### config.mk
export PLATFORM = asap7
export DESIGN_NAME = rr_packet_arbiter
export DESIGN_NICKNAME = d
export VERILOG_FILES = /design/src/rtl/rr_arb_pkg.sv /design/src/rtl/priority_encoder.sv /design/src/rtl/rr_arb_mask_select.sv /design/src/rtl/rr_packet_arbiter.sv
export SDC_FILE = /design/constraint.sdc
export NUM_CORES = 1
export LEC_CHECK = 0
export BUFFER_PORTS_ARGS = -buffer_cell BUFx2_ASAP7_75t_R
export CAP_MARGIN = 5
export CORE_ASPECT_RATIO = 0.75
export CORE_UTILIZATION = 45
export CORNER = BC
export DETAILED_ROUTE_END_ITERATION = 10
export GPL_TIMING_DRIVEN = 0
export PLACE_DENSITY_LB_ADDON = 0.2
export SYNTH_ARGS = -nofsm -noshare
export SYNTH_HDL_FRONTEND = slang
export SYNTH_SLANG_ARGS = --single-unit
### constraint.sdc
# times in ps, capacitances in fF
create_clock -name clk -period 431 [get_ports clk]
set_clock_uncertainty 5 [all_clocks]
set_input_delay 0 -clock clk [delete_from_list [all_inputs] [get_ports clk]]
set_output_delay 0 -clock clk [all_outputs]
set_load 5 [all_outputs]
### src/rtl/rr_arb_pkg.sv
// Shared types and helpers for the round-robin packet arbiter.
package rr_arb_pkg;

  typedef enum logic {
    ARB_IDLE   = 1'b0,
    ARB_LOCKED = 1'b1
  } arb_state_t;

  // Increment modulo n, so the last requester wraps back to 0.
  function automatic int unsigned inc_mod(input int unsigned v, input int unsigned n);
    return (v + 1 >= n) ? 0 : v + 1;
  endfunction

endpackage

### src/rtl/priority_encoder.sv
// Lowest-set-bit priority encoder; valid is high when any bit is set.
module priority_encoder #(
  parameter int WIDTH    = 4,
  parameter int IDX_BITS = $clog2(WIDTH)
) (
  input  logic [WIDTH-1:0]    vec,
  output logic [IDX_BITS-1:0] idx,
  output logic                valid
);

  // Scan downward so the lowest set bit is the last one written.
  always_comb begin
    idx   = '0;
    valid = 1'b0;
    for (int i = WIDTH - 1; i >= 0; i--) begin
      if (vec[i]) begin
        idx   = IDX_BITS'(i);
        valid = 1'b1;
      end
    end
  end

endmodule

### src/rtl/rr_arb_mask_select.sv
// Round-robin winner selection: lowest request at or above ptr, else wrap to lowest request.
module rr_mask_select #(
  parameter int NUM_REQS = 4,
  parameter int IDX_BITS = $clog2(NUM_REQS)
) (
  input  logic [NUM_REQS-1:0] req,
  input  logic [IDX_BITS-1:0] ptr,
  output logic [IDX_BITS-1:0] winner,
  output logic                any
);

  logic [NUM_REQS-1:0] hi_mask;
  logic [NUM_REQS-1:0] hi;
  logic [IDX_BITS-1:0] hi_idx;
  logic [IDX_BITS-1:0] lo_idx;
  logic                hi_any;
  logic                lo_any;

  always_comb begin
    hi_mask = '0;
    for (int i = 0; i < NUM_REQS; i++) begin
      hi_mask[i] = (i >= int'(ptr));
    end
  end

  assign hi = req & hi_mask;

  priority_encoder #(.WIDTH(NUM_REQS), .IDX_BITS(IDX_BITS)) u_hi_enc (
    .vec   (hi),
    .idx   (hi_idx),
    .valid (hi_any)
  );

  priority_encoder #(.WIDTH(NUM_REQS), .IDX_BITS(IDX_BITS)) u_lo_enc (
    .vec   (req),
    .idx   (lo_idx),
    .valid (lo_any)
  );

  assign winner = hi_any ? hi_idx : lo_idx;
  assign any    = lo_any;

endmodule

### src/rtl/rr_packet_arbiter.sv
// Round-robin arbiter that locks the grant to one requester until its tail flit
// (or a forced release at MAX_PKT_LEN flits) transfers.
module rr_packet_arbiter
  import rr_arb_pkg::*;
#(
  parameter int NUM_REQS    = 4,
  parameter int IDX_BITS    = $clog2(NUM_REQS),
  parameter int MAX_PKT_LEN = 16,
  parameter int CNT_BITS    = $clog2(MAX_PKT_LEN + 1)
) (
  input  logic                clk,
  input  logic                reset_n,
  input  logic [NUM_REQS-1:0] req,
  input  logic [NUM_REQS-1:0] req_tail,
  input  logic                out_ready,
  output logic [NUM_REQS-1:0] grant,
  output logic [IDX_BITS-1:0] grant_idx,
  output logic                grant_valid,
  output logic                fire,
  output logic                len_err,
  output arb_state_t          state,
  output logic [IDX_BITS-1:0] ptr
);

  // Handshake: a flit moves on a cycle where grant_valid, the granted requester's
  // req and out_ready are all high; nothing else may advance the packet.

  arb_state_t          state_d;
  logic [NUM_REQS-1:0] grant_d;
  logic [IDX_BITS-1:0] grant_idx_d;
  logic [IDX_BITS-1:0] ptr_d;
  logic [IDX_BITS-1:0] nxt_ptr;
  logic [CNT_BITS-1:0] flit_cnt;
  logic [CNT_BITS-1:0] flit_cnt_d;
  logic                len_err_d;
  logic [NUM_REQS-1:0] sel_req;
  logic [IDX_BITS-1:0] sel_ptr;
  logic [IDX_BITS-1:0] winner;
  logic                any_req;
  logic                is_tail;
  logic                last_flit;
  logic                release_now;

  assign grant_valid = (state == ARB_LOCKED);
  assign fire        = grant_valid & (|(grant & req)) & out_ready;
  assign is_tail     = |(grant & req_tail);
  assign last_flit   = (flit_cnt == CNT_BITS'(MAX_PKT_LEN - 1));
  assign release_now = fire & (is_tail | last_flit);
  assign nxt_ptr     = IDX_BITS'(inc_mod(32'(grant_idx), NUM_REQS));

  // While locked the selector only matters on release: evaluate with the advanced
  // pointer and the releasing requester removed so a new lock follows with no bubble.
  assign sel_ptr = grant_valid ? nxt_ptr : ptr;
  assign sel_req = grant_valid ? (req & ~grant) : req;

  rr_mask_select #(.NUM_REQS(NUM_REQS), .IDX_BITS(IDX_BITS)) u_select (
    .req    (sel_req),
    .ptr    (sel_ptr),
    .winner (winner),
    .any    (any_req)
  );

  always_comb begin
    state_d     = state;
    grant_d     = grant;
    grant_idx_d = grant_idx;
    ptr_d       = ptr;
    flit_cnt_d  = flit_cnt;
    len_err_d   = len_err;
    unique case (state)
      ARB_IDLE: begin
        if (any_req) begin
          state_d     = ARB_LOCKED;
          grant_d     = NUM_REQS'(1) << winner;
          grant_idx_d = winner;
          flit_cnt_d  = '0;
        end
      end
      ARB_LOCKED: begin
        if (fire) begin
          flit_cnt_d = flit_cnt + 1'b1;
        end
        if (release_now) begin
          ptr_d = nxt_ptr;
          if (!is_tail) begin
            len_err_d = 1'b1;
          end
          flit_cnt_d = '0;
          if (any_req) begin
            grant_d     = NUM_REQS'(1) << winner;
            grant_idx_d = winner;
          end else begin
            state_d     = ARB_IDLE;
            grant_d     = '0;
            grant_idx_d = '0;
          end
        end
      end
      default: begin
        state_d     = ARB_IDLE;
        grant_d     = '0;
        grant_idx_d = '0;
      end
    endcase
  end

  always_ff @(posedge clk) begin
    if (!reset_n) begin
      state     <= ARB_IDLE;
      grant     <= '0;
      grant_idx <= '0;
      ptr       <= '0;
      flit_cnt  <= '0;
      len_err   <= 1'b0;
    end else begin
      state     <= state_d;
      grant     <= grant_d;
      grant_idx <= grant_idx_d;
      ptr       <= ptr_d;
      flit_cnt  <= flit_cnt_d;
      len_err   <= len_err_d;
    end
  end

endmodule

Word-level counts from Yosys, hierarchy flattened:

Index checks and enable logic that the tools add are counted.

* bits in registers: 15
* output and inout bits: 12
* word-level logic and storage cells: 69

* add/sub/neg operators: 2
* magnitude comparators: 4
* equality and inequality tests: 4
* shift-type cells: 1
* muxes and demuxes: 35
* bitwise logic cells: 11
* reduce and logical (&&, ||, !) cells: 6

Operator list (number)
* 2-bit two-way mux: 14
* 4-bit AND: 4
* 4-bit two-way mux: 4
* 5-bit two-way mux: 3
* 1-bit two-way mux: 10
* 5-bit case mux with 2 select lines: 1
* 4-bit case mux with 2 select lines: 1
* 4-bit OR reduction: 2
* 2-bit AND reduction: 3
* 5-bit by 1-bit adder with 5-bit output (second input constant): 1
* 5-bit by 4-bit equality test with 1-bit output (second input constant): 1
* 1-bit by 2-bit >= comparator with 1-bit output (first input constant): 2
* 4-bit NOT: 1
* 2-bit case mux with 2 select lines: 1
* 1-bit by 2-bit left shift with 4-bit output (first input constant): 1
* 2-bit by 1-bit adder with 3-bit output (second input constant): 1
* 1-bit AND: 3
* 3-bit >= comparator (second input constant): 1
* 3-bit by 2-bit inequality test with 1-bit output (second input constant): 1
* 3-bit AND reduction: 1
* 2-bit >= comparator (first input constant): 1
* 2-bit by 1-bit inequality test with 1-bit output (second input constant): 1
* 2-bit inequality test (second input constant): 1
* 1-bit NOT: 2
* other kinds (2): 2

Logic depth before layout (Yosys ltp):

Gate-level depths: netlist of run 1.

* depth after elaboration: 15
* gate-level depth with buffers: 8

By module:

Synthesis of run 1 repeated with hierarchy kept, for this count alone.

* cell total of the unflattened synthesis: 131
* area, all modules: 15.192 um^2

Modules (own cells, without submodules)
* rr_packet_arbiter: times used 1, cells each 109, area each 13.297 um^2
* priority_encoder: times used 2, cells each 6, area each 0.554 um^2
* rr_mask_select: times used 1, cells each 10, area each 0.787 um^2

Least setup slack after synthesis of run 1:

OpenSTA, ideal clock, no wires.

* kind: flip-flop to flip-flop
* start: reg grant[1]
* end: reg flit_cnt[3]
* data arrival time: 190.9 ps
* data required time: 410.9 ps
* path slack: 220.1 ps
* cell stages (with the launch flop): 8
* buffers on the path: 0
* cell sequence: DFFHQNx1 INVx1 AO22x1 OAI21x1 INVx2 NAND2x1 AND5x1 OA21x2

* word-level cells in the longest chain between the ends: 7

RTL lines
* start: declaration: RTL line rr_packet_arbiter.sv:16 `output logic [NUM_REQS-1:0] grant,`
* start signal: assignment: RTL line rr_packet_arbiter.sv:117 `grant <= grant_d;`
* 4-bit AND *: RTL line rr_packet_arbiter.sv:45 `assign fire = grant_valid & (|(grant & req)) & out_ready;`
* 4-bit OR reduction *: RTL line rr_packet_arbiter.sv:45
* 1-bit AND * (2 in a row): RTL line rr_packet_arbiter.sv:45
* named net fire: RTL line rr_packet_arbiter.sv:19 `output logic fire,`
* 1-bit AND: RTL line rr_packet_arbiter.sv:48 `assign release_now = fire & (is_tail | last_flit);`
* 5-bit two-way mux or 3-bit by 2-bit inequality test with 1-bit output (tied branches)
* 5-bit case mux with 2 select lines or 2-bit AND reduction (tied branches)
* end signal: assignment: RTL line rr_packet_arbiter.sv:120 `flit_cnt <= flit_cnt_d;`
* end: declaration: RTL line rr_packet_arbiter.sv:33 `logic [CNT_BITS-1:0] flit_cnt;`

Mark *: on every way through the listed nets, which the timed path passes. The rest lies on a longest branch.
A chain may end at the register's enable or synchronous reset.

Worst setup path in the final report of run 1:

* start: reg state (netlist: grant_valid)
* end: reg grant_idx[0]

* word-level cells in the longest chain between the ends: 10

RTL lines
* start: declaration: RTL line rr_packet_arbiter.sv:21 `output arb_state_t state,`
* start signal: assignment: RTL line rr_packet_arbiter.sv:116 `state <= state_d;`
* 2-bit two-way mux or 4-bit two-way mux (tied branches): RTL line rr_packet_arbiter.sv:53, rr_packet_arbiter.sv:54
* 2-bit >= comparator or 4-bit AND (tied branches): RTL line rr_arb_mask_select.sv:22, rr_arb_mask_select.sv:26
* 4-bit AND, or another cell as far along: RTL line rr_arb_mask_select.sv:26 `assign hi = req & hi_mask;`
* 2-bit two-way mux or 1-bit two-way mux (tied branches) (3 in a row): RTL line priority_encoder.sv:16 `if (vec[i]) begin`
* 2-bit two-way mux: RTL line rr_arb_mask_select.sv:40 `assign winner = hi_any ? hi_idx : lo_idx;`
* 2-bit two-way mux: RTL line rr_packet_arbiter.sv:89 `if (any_req) begin`
* 2-bit two-way mux: RTL line rr_packet_arbiter.sv:83 `if (release_now) begin`
* 2-bit case mux with 2 select lines: RTL line rr_packet_arbiter.sv:70 `unique case (state)`
* end signal: assignment: RTL line rr_packet_arbiter.sv:118 `grant_idx <= grant_idx_d;`
* end: declaration: RTL line rr_packet_arbiter.sv:17 `output logic [IDX_BITS-1:0] grant_idx,`

Parallel ways exist; a longest one is shown, timed or not. The select of a mux whose other input is x is not followed.

==> results of run 1 <==
## where the power goes
| group | switching [W] | internal, W |
|---|---|---|
| Sequential | 0.00000240 | 0.0000553 |
| Combinational | 0.0000226 | 0.0000182 |
| Clock | 0.0000179 | 0.0000250 |
| Total | 0.0000429 | 0.0000985 |
## cells in the final DEF (no fill, tap or decap)
cell      instances
AND2x2            7
AND3x1            7
AND4x1            1
AND5x1            2
AO21x1            8
AO22x1            5
AO32x1            3
AO33x2            1
AOI211x1          1
AOI21x1           1
BUFx12            1
BUFx2            30
BUFx6f            2
DFFHQNx1         15
INVx1            13
INVx2             2
INVx3             1
NAND2x1           6
NOR2x1            3
NOR2x2            1
NOR3x1            2
OA211x2           5
OA21x2           10
OA31x2            1
OAI21x1           4
OAI22x1           3
OR2x2             4
OR3x1             2
OR4x1             1
XOR2x2            2
## final timing paths
path | start | end | slack (ps) | cells after the start
max | grant_valid | grant_idx[0] | 221 | 8
min | reset_n | grant[2] | 2 | 4
max reg2reg | grant_valid | grant_idx[0] | 221 | 8
min reg2reg | flit_cnt[4] | flit_cnt[4] | 32 | 1
## critical path: cells and delay by family, from the launching register on
family | cells | cell delay (ps)
DFF | 1 | 46
buffers and inverters | 2 | 36
AOI/OAI and AO/OA | 3 | 61
and+or+nand+nor | 3 | 57
## cell families after synthesis
family | Yosys count | share of synthesized area, %
buf+inv | 20 | 8.42
xor+xnor | 2 | 2.26
simple gates | 36 | 24.2
flops | 15 | 30.8
compound gates | 42 | 34.3
## metrics by stage
| stage | util (%) | area [µm²] |
|---|---|---|
| floorplan | - | 14.2 |
| global placement | 56.9 | 16.8 |
| detailed placement | 56.9 | 16.8 |
| CTS | 59.2 | 17.5 |
| global route | 59.2 | 17.5 |
| finish | 59.2 | 17.5 |
## sequential cells by signal (all words and copies together), names as in the netlist
register	flops
flit_cnt	5
grant	4
grant_idx	2
grant_valid	1
len_err	1
ptr	2
## layout make-up
type / count / area, µm²
fill: 180 / 12.0
multi-input combinational: 80 / 8.63
sequential: 15 / 4.37
timing repair buffer: 25 / 1.82
tap: 34 / 0.991
inverter: 16 / 0.758
clock buffer: 4 / 0.452
buffer: 4 / 0.437
## per-layer routing
layer	GRT usage (%)	wire, µm
M3	11.4	129
M5	2.42	14
M7	0	0
M4	2.86	33
M2	15.2	111
M6	0	0
## repair_timing
action                                 CTS  global route
resized for setup                        0             0
endpoints found under the hold margin    9             0
hold buffers                             3             0
setup buffers                            0             0
==> flow_summary.json, run 1 <==
{
  "vias_per_cell": 6.51,
  "ys_seq_area_share_pct": 30.8,
  "synth_ff_type": "DFFHQNx1",
  "wl_per_cell_um": 1.62,
  "p_total_w": 0.000141,
  "grt_max_degree": 11,
  "synthesis.area_um2": 14.2,
  "run_status": "finished, final reports clean",
  "grt_pass1_vias": 1109,
  "crit_path_start_kind": "register",
  "drive_gt1_share_pct": 46.5,
  "cap_violations": 0,
  "insertedDiodeCount": 0,
  "whs_ps": 2.06,
  "clk_latency_ps": 33,
  "cp_slowest_cell": "DFFHQNx1",
  "place_congestion": 0.527,
  "tns_ps": 0,
  "netlist_top_cells_count": "DFFHQNx1, INVx1, OA21x2, AO21x1",
  "hpwl_um": 232,
  "fin_crit_sh_pct": 48.7,
  "finalHoldViolations": 0,
  "dp_cells": 171,
  "die-area_um2": 58.3,
  "yosysTopAreaCell": "DFFHQNx1",
  "grt_usage_pct": 6.44,
  "p_per_area_nw_per_um2": 8090,
  "asyncSetResetFlopFracSynth_pct": 0,
  "synth_cell_type_count": 29,
  "path_cells": "BUFx6f, OA21x2, OR4x1, NAND2x1, OA21x2, BUFx6f, NAND2x1, OA211x2",
  "layout.nets": 156,
  "netlist_instances": 115,
  "dp_slack_ps": 219,
  "slew_headroom_pct": 86.6,
  "synth.most_common_cell": "DFFHQNx1",
  "num_rows": 17,
  "crit_path_max_fanout": 10,
  "rsz0062_at_grt": "no",
  "pin_count": 23,
  "htree_levels": 1,
  "synth.avg_cell_area_um2": 0.123,
  "clk_path_buf_depth": 2,
  "cts_tree": "built",
  "setup_ws_ps": 221,
  "area_growth_pct": 23.0,
  "final_antenna_net_count": 0,
  "clock-root-buffer": "BUFx2",
  "final-max-slew-violation-count": 0,
  "clkSinkCount": 15,
  "min_period_ps": 210,
  "drt-total-wl_um": 288,
  "yosysWarnings": 1,
  "via_count": 1158,
  "p_leak_nw": 10.7,
  "fmax_ghz": 4.77,
  "core-area_um2": 29.5,
  "drt_pass1_iterations": 2,
  "max_slew.worst_pin.slew_ps": 42.9,
  "setup-violations-final": 0,
  "syn-num-nets": 126,
  "grt_pass1_wl_um": 478,
  "drtIter0Drc": 21,
  "hold_path_class": "in -> reg",
  "numCtsBuffers": 3,
  "die_y_um": 6.87,
  "cp_data_required_time_ps": 457,
  "cp-end-kind": "register",
  "cp.arrival_ps": 236,
  "synth_top_area_share_pct": 30.8,
  "drc_errors": 0,
  "clk_pin_slew_worst_paths_ps": 22,
  "port_buffers": 22,
  "die_x_um": 8.49,
  "cpPeakStageDelay_ps": 46,
  "gr-total-overflow": 0,
  "synthTopCellsByArea": "DFFHQNx1, OA21x2, AO21x1",
  "worstSetupPathType": "reg -> reg",
  "synth-seq-cells": 15,
  "start_util_pct": 48.1,
  "fin_cells": 178,
  "peakVddDrop_uv": 1910
}
No activity file was read; power rests on OpenSTA's default activity.
==> inputs of run 2 (changes only) <==
Clock period 431 ps to 180 ps, I/O delays scaled along.
==> run 2 against run 1 <==
  * The flow now finishes with violations (negative setup slack)
  * Register-to-register slack worse by 250 ps
  * Sequential share of layout area is 2.6 points lower
  * Clock-buffer cell count stayed put
  * Worst hold slack worse by 0.48 ps
  * Via count is 12% higher
  * Clock power is 140% higher
  * Die area stayed put
  * Critical path type unchanged
  * Largest power group unchanged
  * Highest routed layer unchanged
==> flow_summary.json, run 2 (synthesis gave the netlist of run 1 again) <==
{
  "cp-end-kind": "register",
  "cp.arrival_ps": 231,
  "peakVddDrop_uv": 5640,
  "htree_levels": 1,
  "fmax_ghz": 4.89,
  "run_status": "finished with violations",
  "slew_headroom_pct": 86.4,
  "area_growth_pct": 37.7,
  "violations": "negative setup slack",
  "r2r_slack_ps": -25,
  "gr-total-overflow": 0,
  "min_from": "req_tail[3]",
  "min_period_ps": 205,
  "top_regs": "flit_cnt: 5 flops, grant: 4 flops",
  "setup_ws_ps": -24.6,
  "via_count": 1301,
  "drc_errors": 0,
  "die_y_um": 6.87,
  "grt_usage_pct": 7.29,
  "cap_violations": 0,
  "crit_path_max_fanout": 5,
  "port_buffers": 22,
  "dp_slack_ps": -33.3,
  "p_per_area_nw_per_um2": 18400,
  "hold_path_class": "in -> reg",
  "clkSinkCount": 15,
  "die-area_um2": 58.3,
  "final-max-slew-violation-count": 0,
  "largest_reg_flops": 5,
  "layout.nets": 175,
  "final_antenna_net_count": 0,
  "grt_max_degree": 11,
  "max_slew.worst_pin.slew_ps": 43.4,
  "wl_m2_um": 124,
  "vias_per_cell": 6.60,
  "clk_pin_slew_worst_paths_ps": 22,
  "num_rows": 17,
  "setup-violations-final": 14,
  "core-area_um2": 29.5,
  "drtIter0Drc": 20,
  "worstSetupPathType": "reg -> reg",
  "r2r-start": "grant_valid",
  "layout_commonest_cell": "BUFx2",
  "clk_path_buf_depth": 2,
  "crit_path_start_kind": "register",
  "drive_gt1_share_pct": 57.7,
  "reg2reg_depth": 8,
  "numCtsBuffers": 3,
  "start_util_pct": 48.1,
  "insertedDiodeCount": 0,
  "fin_crit_sh_pct": 114,
  "hold_end": "len_err",
  "holdPathStages": 4,
  "layout_common_cells": "BUFx2, DFFHQNx1, BUFx3",
  "pin_count": 23,
  "wl_m4_um": 40,
  "finalHoldViolations": 0,
  "place_congestion": 0.494,
  "final_core_util_pct": 66.3,
  "clk_latency_ps": 33,
  "drt_pass1_iterations": 2,
  "hpwl_um": 244,
  "grt_pass1_vias": 1162,
  "die_x_um": 8.49,
  "grt_pass1_wl_um": 531,
  "regMostFlops": "flit_cnt",
  "wl_m3_um": 151,
  "rsz0062_at_grt": "yes",
  "clock-root-buffer": "BUFx2",
  "cp_data_required_time_ps": 207,
  "wl_per_cell_um": 1.68,
  "r2r-end": "grant_idx[0]",
  "drt-total-wl_um": 331,
  "p_leak_nw": 13.0,
  "cts_tree": "built"
}
==> run 2: cell types whose count changed in the layout (fill, tap and decap cells not counted), sizes merged <==
cell and change:
BUF +19
==> run 2: layout make-up <==
type / instances / area (µm²)
plain buffers: 4 / 0.437
inverters: 16 / 0.846
well taps: 34 / 0.991
flip-flops and latches: 15 / 4.39
repair buffers: 44 / 3.63
fillers: 155 / 9.94
multi-input cells: 80 / 8.81
clock buffers: 4 / 0.452
==> run 2: repair_timing <==
| action | CTS | global route |
|---|---|---|
| resized for setup | 4 | 0 |
| setup endpoints to repair | 14 | 16 |
| pin swaps | 4 | 6 |
| setup buffers | 13 | 3 |
| gates cloned | 2 | 0 |
| endpoints found under the hold margin | 7 | 0 |
| hold buffers | 4 | 0 |
==> run 2: through the flow <==
stage          instance area, µm²  power, W  TNS [ps]  hold WS, ps  std cells
6_report                     19.6  0.000360      -224         1.59        197
3_5_place_dp                 17.1  0.000243      -306         24.9        171
2_1_floorplan                14.5  0.000222      -179         2.74        115
5_1_grt                      19.6  0.000368      -274         2.23        197
4_1_cts                      19.3  0.000358      -198         1.51        194
3_3_place_gp                 17.1  0.000243      -299         23.5        171
==> run 2: worst max-delay path by stage <==
stage	end	cells past startpoint	slack [ps]	from
3_5_place_dp	grant[2]	8	-33	grant_valid
4_1_cts	grant_idx[0]	8	-22	grant_valid
5_1_grt	grant_idx[0]	8	-27	grant_valid
6_report	grant_idx[0]	8	-25	grant_valid
2_1_floorplan	grant_idx[0]	8	-21	grant_valid
3_3_place_gp	grant_idx[0]	8	-31	grant_valid
==> run 2: critical path, cell delays in order (launching register included) <==
cell and delay [ps]:
DFFHQNx1 49, BUFx6f 21, OA21x2 15, OR4x1 28, NAND2x1 16, OA21x2 21
BUFx6f 15, NAND2x1 6, OA211x2 25
==> run 2: metal layers <==
metal	GRT usage, %	share of wire [%]	vias up
M1	-	-	507
M2	18.4	37	677
M3	12.4	46	97
M4	2.64	12	20
M5	2.56	4.2	0
M6	0	0	0
M7	0	0	-
==> run 2: where the power goes <==
part	total, W	switching, W	internal [W]
clock	0.000104	0.0000442	0.0000599
sequential	0.000139	0.00000649	0.000132
combinational	0.000117	0.0000594	0.0000575
==> inputs of run 3 (changes only) <==
Settings changed: SETUP_SLACK_MARGIN from default to 20.0.
==> run 3 against run 2 <==
  * The flow finishes with violations (negative hold slack, negative setup slack)
  * Sequential share of layout area is 0.091 points higher
  * Setup slack better by 3.7 ps
  * Combinational power hardly changed
  * Critical path depth is 1 lower
  * Critical path type unchanged
  * Largest power group unchanged
==> flow_summary.json, run 3 (synthesis gave the netlist of run 1 again) <==
{
  "p_sw_share_pct": 32.8,
  "drive_gt1_share_pct": 59.3,
  "dp_cells": 171,
  "finalHoldViolations": 1,
  "die_x_um": 8.49,
  "largest_reg_flops": 5,
  "start_util_pct": 48.1,
  "drt-total-wl_um": 342,
  "layout.nets": 174,
  "crit_path_start_kind": "register",
  "grt_pass1_vias": 1160,
  "gr-total-overflow": 0,
  "slew_headroom_pct": 85.9,
  "power_frac_clock_pct": 21.4,
  "layout_common_cells": "BUFx2, BUFx3, DFFHQNx1",
  "layout_commonest_cell": "BUFx2",
  "p_int_w": 0.000221,
  "pin_count": 23,
  "regMostFlops": "flit_cnt",
  "whs_ps": -0.182,
  "crit_end": "grant_idx[0]",
  "max_slew.worst_pin.slew_ps": 45.2,
  "grt_usage_pct": 7.17,
  "cpMostUsedCell": "NAND2x1",
  "area_growth_pct": 37.6,
  "postLayoutCellArea_um2": 19.5,
  "cp_data_required_time_ps": 207,
  "die-area_um2": 58.3,
  "cp-end-kind": "register",
  "hpwl_um": 245,
  "min_period_ps": 201,
  "drc_errors": 0,
  "crit_path_max_fanout": 5,
  "violations": "negative hold slack, negative setup slack",
  "grt_max_degree": 11,
  "clock-root-buffer": "BUFx2",
  "worstSetupPathType": "reg -> reg",
  "power_switching_w": 0.000108,
  "setup_ws_ps": -20.8,
  "cp.arrival_ps": 228,
  "peakVddDrop_uv": 3570,
  "cts_tree": "built",
  "cap_violations": 0,
  "drtIter0Drc": 18,
  "hold_path_class": "in -> reg",
  "p_leak_nw": 13.3,
  "r2r-start": "grant[0]",
  "p_per_area_nw_per_um2": 16800,
  "top_regs": "flit_cnt: 5 flops, grant: 4 flops",
  "cpPeakStageDelay_ps": 51,
  "place_congestion": 0.493,
  "fin_cells": 196,
  "insertedDiodeCount": 0,
  "grt_pass1_wl_um": 528,
  "fmax_ghz": 4.98,
  "drt_pass1_iterations": 2,
  "r2r-end": "grant_idx[0]",
  "htree_levels": 1,
  "num_rows": 17,
  "port_buffers": 22,
  "clkSinkCount": 15,
  "fin_crit_sh_pct": 112,
  "path_cells": "AO22x1, OR4x1, NAND2x1, OA21x2, BUFx6f, NAND2x1, OA211x2",
  "run_status": "finished with violations",
  "comb_power_share_pct": 36.4,
  "reg2reg_depth": 7,
  "via_count": 1279,
  "vias_per_cell": 6.53,
  "clk_path_buf_depth": 2,
  "cp_slowest_cell": "DFFHQNx2",
  "rsz0062_at_grt": "yes",
  "sequentialPowerShare_pct": 42.2,
  "setup-violations-final": 12,
  "clk_latency_ps": 32,
  "r2r_slack_ps": -21,
  "final_antenna_net_count": 0,
  "numCtsBuffers": 3,
  "startpoint": "grant[0]",
  "final-max-slew-violation-count": 0,
  "placed_cell_area_um2": 17.1,
  "clk_pin_slew_worst_paths_ps": 20,
  "final_core_util_pct": 66.2,
  "die_y_um": 6.87,
  "core-area_um2": 29.5,
  "wl_per_cell_um": 1.74
}
[run 3: changes by cell type in the layout (fill, tap and decap cells not counted), sizes merged]
| cell | change |
|---|---|
| BUF | -1 |
[run 3: cell type report]
class / instances / area (µm²)
fillers: 149 / 9.96
multi-input cells: 80 / 8.84
plain buffers: 4 / 0.510
repair buffers: 43 / 3.66
inverters: 16 / 0.846
clock buffers: 4 / 0.292
flip-flops and latches: 15 / 4.40
well taps: 34 / 0.991
[run 3: per-stage QoR]
stage	setup TNS [ps]	total power, W	setup WS [ps]
finish	-184	0.000329	-20.8
floorplan	-179	0.000222	-20.8
global placement	-299	0.000243	-31.3
CTS	-181	0.000321	-21.0
detailed placement	-306	0.000243	-31.4
global route	-224	0.000339	-23.8
[run 3: routing by layer]
layer  GRT usage, %  routed length, µm  up-vias
M2             17.3                132      663
M4             2.71                 36       20
M1                -                  -      505
M7                0                  0        -
M6                0                  0        0
M3             13.1                159       91
M5             2.12                 14        0
[run 3: worst min path at each step]
stage / start / to / slack [ps] / cells past startpoint
floorplan: reset_n / len_err / 3 / 2
global placement: reset_n / len_err / 24 / 3
detailed placement: reset_n / len_err / 25 / 3
CTS: reset_n / len_err / 1 / 4
global route: reset_n / len_err / -0.2 / 4
finish: reset_n / len_err / -0.2 / 4
[run 3: power by group through the flow]
stage | sequential [W] | combinational [W] | clock (W)
finish | 0.000139 | 0.000120 | 0.0000705
global route | 0.000139 | 0.000123 | 0.0000765
CTS | 0.000139 | 0.000112 | 0.0000708
detailed placement | 0.000144 | 0.0000997 | 0
global placement | 0.000143 | 0.0000991 | 0
floorplan | 0.000143 | 0.0000796 | 0
[run 3: what timing repair did]
item,CTS,global route
gates resized for setup,5,11
setup buffers,11,6
setup endpoints to repair,16,16
hold endpoints to repair,7,0
pin swaps,5,6
hold buffers,3,0
cloned,1,0
[run 3: critical path: cells and delay by family, from the launching register on]
| family | cells | cell delay, ps |
|---|---|---|
| AND/OR/NAND/NOR | 3 | 55 |
| flip-flops | 1 | 51 |
| AO/OA/AOI/OAI | 3 | 73 |
| buffers and inverters | 1 | 15 |
